**src/rtl/beam_thresh_loader_if.sv**
```systemverilog
// beam_thresh_loader_if: shadow write port and shared threshold bus of the loader
interface beam_thresh_loader_if #(
   parameter int NBEAMS = 48,
   parameter int IDXW   = $clog2(NBEAMS)
);
   logic              wr_valid_i;
   logic              wr_ready_o;
   logic [IDXW-1:0]   wr_beam_i;
   logic [17:0]       wr_thresh_i;
   logic              commit_i;
   logic [17:0]       thresh_o;
   logic [NBEAMS-1:0] thresh_ce_o;
   logic              update_o;
   logic              busy_o;
   logic              done_o;

   modport master (
      output wr_valid_i, wr_beam_i, wr_thresh_i, commit_i,
      input  wr_ready_o, thresh_o, thresh_ce_o, update_o, busy_o, done_o
   );

   modport slave (
      input  wr_valid_i, wr_beam_i, wr_thresh_i, commit_i,
      output wr_ready_o, thresh_o, thresh_ce_o, update_o, busy_o, done_o
   );
endinterface

```
**src/rtl/beam_thresh_loader.sv**
```systemverilog
// beam_thresh_loader: shadow threshold file streamed to the beam DSPs on commit
module beam_thresh_loader #(
   parameter int          NBEAMS         = 48,
   parameter logic [17:0] DEFAULT_THRESH = 18'h13880,
   parameter int          IDXW           = $clog2(NBEAMS)
) (
   input logic                 clk_i,
   input logic                 rst_i,
   beam_thresh_loader_if.slave bus
);
   typedef enum logic [1:0] {IDLE, LOAD, UPDATE, DONE} state_t;

   state_t            state_q, state_d;
   logic [IDXW-1:0]   idx_q, idx_d, idx_nxt;
   logic              pending_q, pending_d;
   logic [17:0]       thresh_q, thresh_d, thresh_sel;
   logic [NBEAMS-1:0] ce_q, ce_d;
   logic              update_q, update_d;
   logic              done_q, done_d;
   logic [17:0]       shadow_q [NBEAMS];
   logic [17:0]       shadow_d [NBEAMS];
   logic              busy, wr_fire;

   assign busy    = state_q != IDLE;
   assign wr_fire = bus.wr_valid_i && !busy && !rst_i;

   // Shadow write; indices at or above NBEAMS match no entry and are dropped
   always_comb begin
      for (int i = 0; i < NBEAMS; i++)
         shadow_d[i] = (wr_fire && bus.wr_beam_i == IDXW'(i)) ? bus.wr_thresh_i : shadow_q[i];
   end

   // Next entry to stream; reading shadow_d lets a write on the start edge land in the sequence
   always_comb begin
      idx_nxt    = busy ? idx_q + IDXW'(1) : '0;
      thresh_sel = '0;
      for (int i = 0; i < NBEAMS; i++)
         if (idx_nxt == IDXW'(i)) thresh_sel = shadow_d[i];
   end

   // Sequencer: next state plus registered bus outputs for the coming cycle
   always_comb begin
      state_d   = state_q;
      idx_d     = idx_q;
      pending_d = pending_q | (busy & bus.commit_i);
      thresh_d  = thresh_q;
      ce_d      = '0;
      update_d  = 1'b0;
      done_d    = 1'b0;
      case (state_q)
         IDLE: if (bus.commit_i || pending_q) begin
            state_d   = LOAD;
            idx_d     = '0;
            pending_d = 1'b0;
            thresh_d  = thresh_sel;
            ce_d      = NBEAMS'(1);
         end
         LOAD: if (idx_q != IDXW'(NBEAMS - 1)) begin
            idx_d    = idx_nxt;
            thresh_d = thresh_sel;
            ce_d     = NBEAMS'(1) << idx_nxt;
         end else begin
            state_d  = UPDATE;
            update_d = 1'b1;
         end
         UPDATE: begin
            state_d = DONE;
            done_d  = 1'b1;
         end
         default: state_d = IDLE;
      endcase
   end

   // State and output registers; reset reloads defaults and arms an automatic load
   always_ff @(posedge clk_i) begin
      if (rst_i) begin
         state_q   <= IDLE;
         idx_q     <= '0;
         pending_q <= 1'b1;
         thresh_q  <= '0;
         ce_q      <= '0;
         update_q  <= 1'b0;
         done_q    <= 1'b0;
         for (int i = 0; i < NBEAMS; i++) shadow_q[i] <= DEFAULT_THRESH;
      end else begin
         state_q   <= state_d;
         idx_q     <= idx_d;
         pending_q <= pending_d;
         thresh_q  <= thresh_d;
         ce_q      <= ce_d;
         update_q  <= update_d;
         done_q    <= done_d;
         for (int i = 0; i < NBEAMS; i++) shadow_q[i] <= shadow_d[i];
      end
   end

   assign bus.thresh_o    = thresh_q;
   assign bus.thresh_ce_o = ce_q;
   assign bus.update_o    = update_q;
   assign bus.done_o      = done_q;
   assign bus.busy_o      = busy;
   assign bus.wr_ready_o  = !busy && !rst_i;
endmodule
```
**src/flat_wrapper.sv**
```systemverilog
// flat-port wrapper written by rule: the top's interface ports become plain ports
module beam_thresh_loader_flat 
#(
   parameter int          NBEAMS         = 48,
   parameter logic [17:0] DEFAULT_THRESH = 18'h13880,
   parameter int          IDXW           = $clog2(NBEAMS)
)
  (clk_i, rst_i, bus_wr_valid_i, bus_wr_beam_i, bus_wr_thresh_i, bus_commit_i, bus_wr_ready_o, bus_thresh_o, bus_thresh_ce_o, bus_update_o, bus_busy_o, bus_done_o);
  beam_thresh_loader_if #(.NBEAMS(NBEAMS), .IDXW(IDXW)) bus_i ();
  input logic clk_i;
  input logic rst_i;
  input wire logic [$bits(bus_i.wr_valid_i)-1:0] bus_wr_valid_i;
  input wire logic [$bits(bus_i.wr_beam_i)-1:0] bus_wr_beam_i;
  input wire logic [$bits(bus_i.wr_thresh_i)-1:0] bus_wr_thresh_i;
  input wire logic [$bits(bus_i.commit_i)-1:0] bus_commit_i;
  output wire logic [$bits(bus_i.wr_ready_o)-1:0] bus_wr_ready_o;
  output wire logic [$bits(bus_i.thresh_o)-1:0] bus_thresh_o;
  output wire logic [$bits(bus_i.thresh_ce_o)-1:0] bus_thresh_ce_o;
  output wire logic [$bits(bus_i.update_o)-1:0] bus_update_o;
  output wire logic [$bits(bus_i.busy_o)-1:0] bus_busy_o;
  output wire logic [$bits(bus_i.done_o)-1:0] bus_done_o;
  assign bus_i.wr_valid_i = bus_wr_valid_i;
  assign bus_i.wr_beam_i = bus_wr_beam_i;
  assign bus_i.wr_thresh_i = bus_wr_thresh_i;
  assign bus_i.commit_i = bus_commit_i;
  assign bus_wr_ready_o = bus_i.wr_ready_o;
  assign bus_thresh_o = bus_i.thresh_o;
  assign bus_thresh_ce_o = bus_i.thresh_ce_o;
  assign bus_update_o = bus_i.update_o;
  assign bus_busy_o = bus_i.busy_o;
  assign bus_done_o = bus_i.done_o;
  beam_thresh_loader #(.NBEAMS(NBEAMS), .DEFAULT_THRESH(DEFAULT_THRESH), .IDXW(IDXW)) u_core (.clk_i(clk_i), .rst_i(rst_i), .bus(bus_i));
endmodule
```
**config.mk**
```make
export PLATFORM = asap7
export DESIGN_NAME = beam_thresh_loader_flat
export DESIGN_NICKNAME = d
export VERILOG_FILES = /design/src/rtl/beam_thresh_loader_if.sv /design/src/rtl/beam_thresh_loader.sv /design/src/flat_wrapper.sv
export SDC_FILE = /design/constraint.sdc
export NUM_CORES = 2
export LEC_CHECK = 0
export ABC_CLOCK_PERIOD_IN_PS = 560
export BUFFER_PORTS_ARGS = -buffer_cell BUFx2_ASAP7_75t_R
export CAP_MARGIN = 20
export CORE_UTILIZATION = 30
export CORNER = TC
export CTS_BUF_LIST = BUFx8_ASAP7_75t_R
export CTS_CLUSTER_SIZE = 10
export DETAILED_ROUTE_END_ITERATION = 6
export HOLD_SLACK_MARGIN = 3.0
export PLACE_DENSITY = 0.49
export SLEW_MARGIN = 20
export SYNTH_ARGS = -nofsm -noshare
export SYNTH_HDL_FRONTEND = slang
export SYNTH_SLANG_ARGS = --single-unit
```
**constraint.sdc**
```tcl
# times in ps, capacitances in fF
create_clock -name clk_i -period 560 [get_ports clk_i]
set_clock_uncertainty 15 [all_clocks]
set_input_delay 56 -clock clk_i [delete_from_list [all_inputs] [get_ports clk_i]]
set_output_delay 56 -clock clk_i [all_outputs]
set_load 3 [all_outputs]
```
**asap7_excerpts/config.mk**
```make
# Some lines of asap7/config.mk
# The design's config.mk overrides what is set with ?=.
export DONT_USE_CELLS          = *x1p*_ASAP7* *xp*_ASAP7*
export DONT_USE_CELLS          += SDF* ICG*
export PLACE_DENSITY ?= 0.60
export MIN_ROUTING_LAYER       ?= M2
export MIN_CLK_ROUTING_LAYER   ?= M4
export MAX_ROUTING_LAYER       ?= M7
```
**asap7_excerpts/tech.lef**
```lef
# Some lines of asap7/lef/asap7_tech_1x_201209.lef
LAYER M2
  TYPE ROUTING ;
  DIRECTION HORIZONTAL ;
  WIDTH 0.018 ;
  PITCH 0.045 0.036 ;
END M2
LAYER M3
  TYPE ROUTING ;
  DIRECTION VERTICAL ;
  PITCH 0.036 ;
  WIDTH 0.018 ;
END M3
LAYER M4
  TYPE ROUTING ;
  DIRECTION HORIZONTAL ;
  PITCH 0.048 ;
  WIDTH 0.024 ;
END M4
LAYER M5
  TYPE ROUTING ;
  DIRECTION VERTICAL ;
  PITCH 0.048 ;
  WIDTH 0.024 ;
END M5
LAYER M6
  TYPE ROUTING ;
  DIRECTION HORIZONTAL ;
  PITCH 0.064 ;
  WIDTH 0.032 ;
END M6
LAYER M7
  TYPE ROUTING ;
  DIRECTION VERTICAL ;
  PITCH 0.064 ;
  WIDTH 0.032 ;
  TYPE ROUTING ;
  DIRECTION VERTICAL ;
END M7
# Some lines of asap7/lef/asap7sc7p5t_28_R_1x_220121a.lef
SITE asap7sc7p5t
  CLASS CORE ;
  SIZE 0.054 BY 0.270 ;
END asap7sc7p5t
```
**asap7_excerpts/setRC.tcl**
```tcl
# Some lines of asap7/setRC.tcl
# Resistance in kohm and capacitance in fF, per um of wire. Final timing uses extracted values instead.
set_layer_rc -layer M2 -resistance 4.62311E-02 -capacitance 1.84542E-01
set_layer_rc -layer M3 -resistance 3.63251E-02 -capacitance 1.53955E-01
set_layer_rc -layer M4 -resistance 2.03083E-02 -capacitance 1.89434E-01
set_layer_rc -layer M5 -resistance 1.93005E-02 -capacitance 1.71593E-01
set_layer_rc -layer M6 -resistance 1.18619E-02 -capacitance 1.76146E-01
set_layer_rc -layer M7 -resistance 1.25311E-02 -capacitance 1.47030E-01
set_wire_rc -signal -resistance 3.23151E-02 -capacitance 1.73323E-01
set_wire_rc -clock -resistance 5.13971E-02 -capacitance 1.44549E-01
```
**asap7_excerpts/cells.lib**
```liberty
/* Parts of the Liberty data used for synthesis and timing (excerpt, values as in the source).
   Cells: for some kinds of gate, the type with the most instances after synthesis. It also covers
   part of the worst setup path after synthesis. Delay tables are given for some arcs of that path.
   Of an arc's conditions, only those that set its delay on the path are kept. Further tables are
   examples, with their first few index points only. Units and nominal conditions, the same in each
   file, are given once. Other cells, attributes and tables are omitted. */
/* asap7/lib/NLDM/asap7sc7p5t_AO_RVT_TT_nldm_211120.lib.gz */
library (asap7sc7p5t_AO_RVT_TT_nldm_211120) {
  delay_model : table_lookup;
  capacitive_load_unit (1,ff);
  leakage_power_unit : "1pW";
  time_unit : "1ps";
  voltage_unit : "1V";
  nom_temperature : 25;
  nom_voltage : 0.7;
  operating_conditions (PVT_0P7V_25C) {
    process : 1;
    temperature : 25;
    voltage : 0.7;
  }
  lu_table_template (delay_template_7x7_x1) {
    variable_1 : input_net_transition;
    variable_2 : total_output_net_capacitance;
  }
  power_lut_template (power_template_7x7_x1) {
    variable_1 : input_transition_time;
    variable_2 : total_output_net_capacitance;
  }
  cell (AO21x1_ASAP7_75t_R) {
    area : 0.08748;
    leakage_power () {
      value : 121.333;
    }
    pin (Y) {
      direction : output;
      function : "(A1 * A2) + (B)";
      max_capacitance : 46.08;
      internal_power () {
        related_pin : "B";
        when : "(!A1 * !A2)";
        rise_power (power_template_7x7_x1) {
          index_1 ("5, 10");
          index_2 ("0.72, 1.44, 2.88");
          values ( \
            "0.101072, 0.105126, 0.108445", \
            "0.096912, 0.100737, 0.104178" \
          );
        }
      }
    }
    pin (A1) {
      direction : input;
      capacitance : 0.556025;
    }
    pin (A2) {
      direction : input;
      capacitance : 0.57002;
    }
    pin (B) {
      direction : input;
      capacitance : 0.570737;
    }
  }
  cell (AO221x2_ASAP7_75t_R) {
    area : 0.16038;
    pin (Y) {
      direction : output;
      function : "(A1 * A2) + (B1 * B2) + (C)";
      max_capacitance : 92.16;
      timing () {
        related_pin : "B1";
        timing_sense : positive_unate;
        timing_type : combinational;
        when : "(A1 * !A2 * B2 * !C)";
        cell_rise (delay_template_7x7_x1) {
          index_1 ("5, 10, 20, 40, 80, 160, 320");
          index_2 ("1.44, 2.88, 5.76, 11.52, 23.04, 46.08, 92.16");
          values ( \
            "28.1523, 32.3998, 39.4245, 51.7271, 74.9323, 120.628, 211.739", \
            "29.5962, 33.8401, 40.8627, 53.1682, 76.3734, 122.075, 213.186", \
            "32.763, 36.996, 44.0102, 56.3197, 79.5305, 125.229, 216.347", \
            "39.0174, 43.2455, 50.4293, 62.5632, 85.9439, 131.525, 222.746", \
            "48.6097, 53.001, 60.1905, 72.6573, 95.9375, 141.649, 232.792", \
            "61.7116, 66.423, 73.8142, 86.4385, 109.838, 155.832, 246.913", \
            "79.1925, 84.6072, 92.5517, 105.502, 128.947, 174.677, 266.254" \
          );
        }
      }
    }
    pin (A1) {
      direction : input;
      capacitance : 0.47135;
    }
    pin (A2) {
      direction : input;
      capacitance : 0.437134;
    }
    pin (B1) {
      direction : input;
      capacitance : 0.517559;
    }
    pin (B2) {
      direction : input;
      capacitance : 0.484716;
    }
    pin (C) {
      direction : input;
      capacitance : 0.481283;
    }
  }
}
/* asap7/lib/NLDM/asap7sc7p5t_INVBUF_RVT_TT_nldm_220122.lib.gz */
library (asap7sc7p5t_INVBUF_RVT_TT_nldm_211120) {
  cell (BUFx2_ASAP7_75t_R) {
    area : 0.0729;
    leakage_power () {
      value : 136.426;
    }
    pin (Y) {
      direction : output;
      function : "A";
      max_capacitance : 92.16;
    }
    pin (A) {
      direction : input;
      capacitance : 0.534279;
    }
  }
}
/* asap7/lib/NLDM/asap7sc7p5t_SEQ_RVT_TT_nldm_220123.lib */
library (asap7sc7p5t_SEQ_RVT_TT_nldm_220123) {
  power_lut_template (passive_power_template_7x1) {
    variable_1 : input_transition_time;
  }
  cell (DFFHQNx1_ASAP7_75t_R) {
    area : 0.2916;
    leakage_power () {
      value : 229.737;
    }
    pin (QN) {
      direction : output;
      function : "IQN";
      max_capacitance : 46.08;
    }
    pin (CLK) {
      direction : input;
      capacitance : 0.474736;
      internal_power () {
        when : "(!D * !QN)";
        fall_power (passive_power_template_7x1) {
          index_1 ("5, 10, 20");
          values ( \
            "0.573837, 0.570405, 0.564506" \
          );
        }
      }
    }
    pin (D) {
      direction : input;
      capacitance : 0.558822;
    }
    ff (IQN,IQNN) {
      clocked_on : "CLK";
      next_state : "!D";
    }
  }
}
/* asap7/lib/NLDM/asap7sc7p5t_SIMPLE_RVT_TT_nldm_211120.lib.gz */
library (asap7sc7p5t_SIMPLE_RVT_TT_nldm_211120) {
  lu_table_template (delay_template_7x7_x1) {
    variable_1 : input_net_transition;
    variable_2 : total_output_net_capacitance;
  }
  cell (AND3x1_ASAP7_75t_R) {
    area : 0.08748;
    leakage_power () {
      value : 100.76;
    }
    pin (Y) {
      direction : output;
      function : "(A * B * C)";
      max_capacitance : 46.08;
    }
    pin (A) {
      direction : input;
      capacitance : 0.589755;
    }
    pin (B) {
      direction : input;
      capacitance : 0.553015;
    }
    pin (C) {
      direction : input;
      capacitance : 0.55229;
    }
  }
  cell (OR5x1_ASAP7_75t_R) {
    area : 0.11664;
    pin (Y) {
      direction : output;
      function : "(A) + (B) + (C) + (D) + (E)";
      max_capacitance : 46.08;
      timing () {
        related_pin : "E";
        timing_sense : positive_unate;
        timing_type : combinational;
        cell_fall (delay_template_7x7_x1) {
          index_1 ("5, 10, 20, 40, 80, 160, 320");
          index_2 ("0.72, 1.44, 2.88, 5.76, 11.52, 23.04, 46.08");
          values ( \
            "45.4282, 49.9858, 57.2298, 69.0952, 89.6148, 127.793, 202.651", \
            "46.5301, 51.051, 58.3369, 70.1981, 90.7104, 128.885, 203.747", \
            "48.4148, 52.9409, 60.2208, 72.0801, 92.6114, 130.787, 205.631", \
            "51.6454, 56.1852, 63.4548, 75.3126, 95.836, 134.026, 208.878", \
            "56.4926, 61.1164, 68.4875, 80.4544, 101.062, 139.182, 214.048", \
            "62.7173, 67.5539, 75.1443, 87.3886, 108.389, 146.953, 221.826", \
            "71.0968, 76.2651, 84.3625, 97.1768, 118.579, 157.382, 232.573" \
          );
        }
      }
    }
    pin (A) {
      direction : input;
      capacitance : 0.516661;
    }
    pin (B) {
      direction : input;
      capacitance : 0.469667;
    }
    pin (C) {
      direction : input;
      capacitance : 0.468006;
    }
    pin (D) {
      direction : input;
      capacitance : 0.468636;
    }
    pin (E) {
      direction : input;
      capacitance : 0.505944;
    }
  }
}
```
; Use of the excerpt's cells after synthesis
[synth_cells_by_type]
columns = cell, count, area_um2
row1 = DFFHQNx1, 941, 274.396
row2 = AO21x1, 717, 62.723
row3 = AND3x1, 588, 51.438
row4 = BUFx2, 529, 38.564
row5 = OR5x1, 20, 2.333
row6 = AO221x2, 5, 0.802
row7 = other types (35), 2585, 261.988
row8 = all cells, 5385, 692.244

; Cell delays on the worst setup path before layout
; OpenSTA, ideal clock, no wires.
[synth_launch]
path_kind = register to register
launch_clk_at_ps = 0.0
[synth_arcs]
columns = cell, pins, edges, input_transition_ps, output_load_fF, arc_delay_ps, t_out_ps
row1 = DFFHQNx1, CLK->QN, rise->rise, 0.0, 3.65, 61.5, 61.5
row2 = AND2x4, B->Y, rise->rise, 43.4, 7.23, 34.1, 95.6
row3 = INVx4, A->Y, rise->fall, 21.6, 5.31, 12.9, 108.5
row4 = OR5x1, E->Y, fall->fall, 14.0, 1.20, 50.3, 158.8
row5 = BUFx6f, A->Y, fall->fall, 19.9, 6.30, 23.8, 182.6
row6 = BUFx6f, A->Y, fall->fall, 12.0, 6.44, 21.1, 203.7
row7 = OA21x2, A1->Y, fall->fall, 12.0, 1.44, 25.6, 229.3
row8 = OA33x2, A2->Y, fall->fall, 12.0, 1.02, 40.7, 270.0
row9 = AO31x2, A3->Y, fall->fall, 15.4, 0.40, 20.9, 290.9
row10 = OA211x2, C->Y, fall->fall, 6.3, 0.55, 34.9, 325.8
row11 = OA21x2, A1->Y, fall->fall, 12.6, 0.52, 23.5, 349.4
row12 = AO221x1, B1->Y, fall->fall, 8.3, 0.57, 27.0, 376.3
row13 = AO21x1, A2->Y, fall->fall, 11.2, 0.59, 20.1, 396.5
row14 = AND3x1, A->Y, fall->fall, 9.7, 0.55, 14.9, 411.4
row15 = OA21x2, A1->Y, fall->fall, 7.3, 0.47, 22.1, 433.5
row16 = OR5x1, C->Y, fall->fall, 8.1, 0.54, 42.6, 476.1
row17 = AND3x1, B->Y, fall->fall, 14.8, 1.10, 19.4, 495.5
row18 = OAI21x1, A1->Y, fall->rise, 10.8, 0.52, 11.3, 506.8
row19 = AO221x2, B1->Y, rise->rise, 13.3, 0.56, 28.1, 534.8
[synth_capture]
arrival_ps = 534.8
required_time_ps = 524.7
setup_slack_ps = -10.1

==> flow_summary.rst <==
.. list-table::
   :header-rows: 1

   * - Metric
     - Value
   * - Sum of routed wire length over all layers
     - 23800 µm
   * - Setup violators final
     - 18
   * - Slew at the pin closest to its max-slew limit
     - 247 ps
   * - Failing checks
     - negative setup slack
   * - Width of the die
     - 50.0 µm
   * - HPWL after detailed placement
     - 16400 µm
   * - DRC violation total after the first TritonRoute iteration
     - 1238
   * - Area of placed instances
     - 767 µm²
   * - Pwr Density
     - 5590 mW/mm²
   * - Maximum single-stage delay on the critical path
     - 63 ps
   * - Post-route cell area
     - 805 µm²
   * - Kind of path behind the tightest hold check
     - in2reg
   * - Synthesized flop and latch total
     - 941
   * - Final period utilization
     - 107%
   * - First-pass detailed-route iteration total
     - 6
   * - Full die area
     - 0.00250 mm²
   * - Ordered list of cells on the worst path
     - OR5x1 -> OR2x2 -> BUFx3 -> AO21x1 -> BUFx6f -> BUFx12f -> OR3x1 -> OA211x2 -> OA211x2 -> OA21x2 -> AO21x1 -> AO21x1 -> AND3x1 -> OA21x2 -> OR4x1 -> AND3x1 -> OAI21x1 -> AO21x1
   * - Biggest area consumer among synthesized cells
     - DFFHQNx1
   * - Final core occ
     - 35.1%
   * - Clock latency on the worst-skew pair
     - 107 ps
   * - Overall power after layout
     - 0.00450 W
   * - CTS H-tree lvls
     - 3
   * - Clock tree from TritonCTS
     - built
   * - Required @ worst endpoint
     - 636 ps
   * - DR vias
     - 56700
   * - Syn avg cell area
     - 0.129 µm²
   * - Count of antenna-violating nets left after detailed routing
     - 0
   * - Core footprint
     - 0.00229 mm²
   * - Internal power contribution
     - 0.00328 W
   * - Arrival time of the worst setup path
     - 677 ps
   * - Tot GR Track Use
     - 11.0%
   * - Share of final-layout standard cells stronger than drive strength 1
     - 36.3%
   * - Maximum fanout along the worst path
     - 10
   * - Syn nets
     - 5413
   * - Worst vdd ir
     - 2.31 mV
   * - Routability congestion estimate from global placement
     - 0.598
   * - Yosys top cell area share
     - 39.6%
   * - Leak Pwr
     - 933 nW
   * - Nature of the critical path endpoint
     - register
   * - Power spent charging and discharging nets
     - 0.00122 W
   * - Category of the worst setup path launch point
     - register
   * - Post-synthesis instance area
     - 692 µm²
   * - DIE HEIGHT
     - 50.0 µm
   * - Total number of nets in the final design
     - 6098
   * - Yosys warning total
     - 1
   * - Pin count of the biggest net entering global routing
     - 125
   * - Root buffer cell
     - BUFx8
   * - Post-route DRC
     - 0
   * - Clock-pin slew reported for the worst setup and hold paths after clock tree synthesis
     - 15 ps
   * - Switching part of the total
     - 27.0%
   * - Starting density of the core
     - 30.2%
   * - P&R area growth vs syn
     - 16.3%
   * - Hold Vio Cnt, Final
     - 0
   * - I/O pin count
     - 98
   * - Number of buffers added by the clock tree synthesis step
     - 118
   * - Predominant post-synthesis flop cell
     - DFFHQNx1
   * - Leading cell types by count after synthesis
     - DFFHQNx1 (941), AO21x1 (717), AND3x1 (588)
   * - WL per Instance
     - 3.60 µm
   * - Result of the run
     - complete, but fails checks
   * - Critical Setup Path Class
     - reg2reg
   * - Slowest cell on the critical path
     - DFFHQNx1
   * - Part of the power in the clock network
     - 37.9%
   * - Number of standard-cell rows in the floorplan
     - 177
   * - Maximum capacitance violations
     - 0
   * - Register share of total power
     - 45.7%
   * - Via density per instance
     - 8.60
   * - Async S/R FF share, synth
     - 0%
   * - Total count of max-transition violations in the final report
     - 0
   * - Final min period
     - 601 ps
   * - Seq/Total Area, Yosys
     - 39.6%
   * - Number of fill cells in the layout
     - 10800
   * - Most prevalent standard cell on the critical path
     - AO21x1
   * - Most repeated cell in the gate-level netlist after synthesis
     - DFFHQNx1
   * - Number of antenna cells inserted
     - 0
   * - Final Worst Setup Slack
     - -40.9 ps
   * - Combinational share of power
     - 16.4%
   * - RSZ-0062 raised after global routing
     - true
   * - Cells after Synth
     - 5385
   * - Via count of the first global-routing pass
     - 47800
   * - Maximum count of clock buffers along a single path
     - 3
   * - Post-synth cell types
     - 41
   * - Dpl ws
     - -54.3 ps
   * - Overflow left after global routing
     - 0
   * - Global-route wire length before repair
     - 32800 µm
   * - Top cells by area, synth
     - DFFHQNx1 (40%), AO21x1 (9.1%), AND3x1 (7.4%), NOR2x1 (6.4%), NAND2x1 (5.7%)
   * - Fmax
     - 1660 MHz
   * - Quantity of I/O buffers inserted on ports
     - 97
   * - Remaining max-slew budget at the tightest pin
     - 22.9%
   * - Sink count of the clock tree
     - 941
==> per-stage QoR <==
step / hold WS, ps / TNS [ps] / instances
finish: 20.0 / -592 / 6600
global route: 8.02 / -762 / 6600
CTS: 4.17 / -587 / 6584
detailed placement: 48.4 / -781 / 6350
global placement: 48.0 / -800 / 6349
floorplan: 46.5 / -16.5 / 5385
==> cells in the final DEF, fill, tap and decap left out, types with 138 or more instances in the layout <==
master | Yosys | routed
OA21x2 | 231 | 231
INVx1 | 113 | 150
DFFHQNx1 | 941 | 941
OR2x2 | 160 | 160
BUFx3 | 18 | 814
BUFx8 | 0 | 154
NAND2x1 | 450 | 446
OA211x2 | 274 | 274
NOR2x1 | 506 | 505
AND2x2 | 143 | 138
BUFx6f | 3 | 174
AO21x1 | 717 | 717
AND3x1 | 588 | 584
==> cells by family after synthesis <==
logic type	after synthesis	synth area share, %
xor gates and xnor gates	1	0.0232
buffers and inverters	668	6.65
DFF	941	39.6
AOI/OAI and AO/OA	1645	25.5
and+or+nand+nor	2130	28.2
==> layout make-up <==
cell class / instances / area [µm²] / area share (%)
Inverter: 115 / 5.23 / 0.650
Sequential cell: 941 / 274 / 34.1
Tap cell: 443 / 12.9 / 1.60
Timing Repair Buffer: 1118 / 110 / 13.6
Multi-Input combinational cell: 3776 / 373 / 46.3
Clock buffer: 153 / 26.8 / 3.33
Clock inverter: 54 / 3.03 / 0.377
==> sequential cells by signal, indices dropped and copies added, names as in the netlist <==
signal / flops
u_core.bus.thresh_o: 18
u_core.state_q: 2
u_core.bus.thresh_ce_o: 48
u_core.bus.done_o: 1
u_core.idx_q: 6
u_core.bus.update_o: 1
u_core.pending_q: 1
u_core.shadow_q: 864
==> per-layer routing <==
layer / part of all wire, % / routed length [µm] / global-route usage, %
M2: 40 / 9440 / 26.5
M6: 0.034 / 8 / 0
M5: 2.5 / 600 / 1.91
M7: 0 / 0 / 0
M4: 9.9 / 2340 / 2.91
M3: 48 / 11400 / 22.0
==> path summary, 6_finish.rpt <==
kind,startpoint,to,slack [ps],depth (start not counted)
worst max register to register,u_core.idx_q[3],u_core.bus.thresh_o[5],-41,18
worst max-delay path,u_core.idx_q[3],u_core.bus.thresh_o[5],-41,18
worst min register to register,u_core.shadow_q[2][119],u_core.shadow_q[2][119],49,2
worst min-delay path,rst_i,u_core.shadow_q[0][109],20,5
==> repair_timing <==
action | in CTS | in global routing
hold buffers | 13 | 0
pin swaps | 14 | 51
endpoints found under the setup margin | 18 | 18
cloned | 6 | 0
setup buffers | 8 | 14
endpoints found under the hold margin | 37 | 0
gates resized for setup | 32 | 36
==> worst max-delay path, delay by kind of cell (launching register included) <==
family                 cells  cell delay [ps]
buffers and inverters      3               68
AO/OA/AOI/OAI              9              237
flip-flops                 1               63
AND/OR/NAND/NOR            6              190
==> power groups by stage <==
stage | sequential, W | clock, W | combinational, W
after global placement | 0.00212 | 0 | 0.000715
final | 0.00206 | 0.00171 | 0.000737
after detailed placement | 0.00212 | 0 | 0.000713
after floorplan | 0.00212 | 0 | 0.000473
after CTS | 0.00206 | 0.00172 | 0.000725
after global routing | 0.00205 | 0.00180 | 0.000759
(Power assumes the default switching activity.)
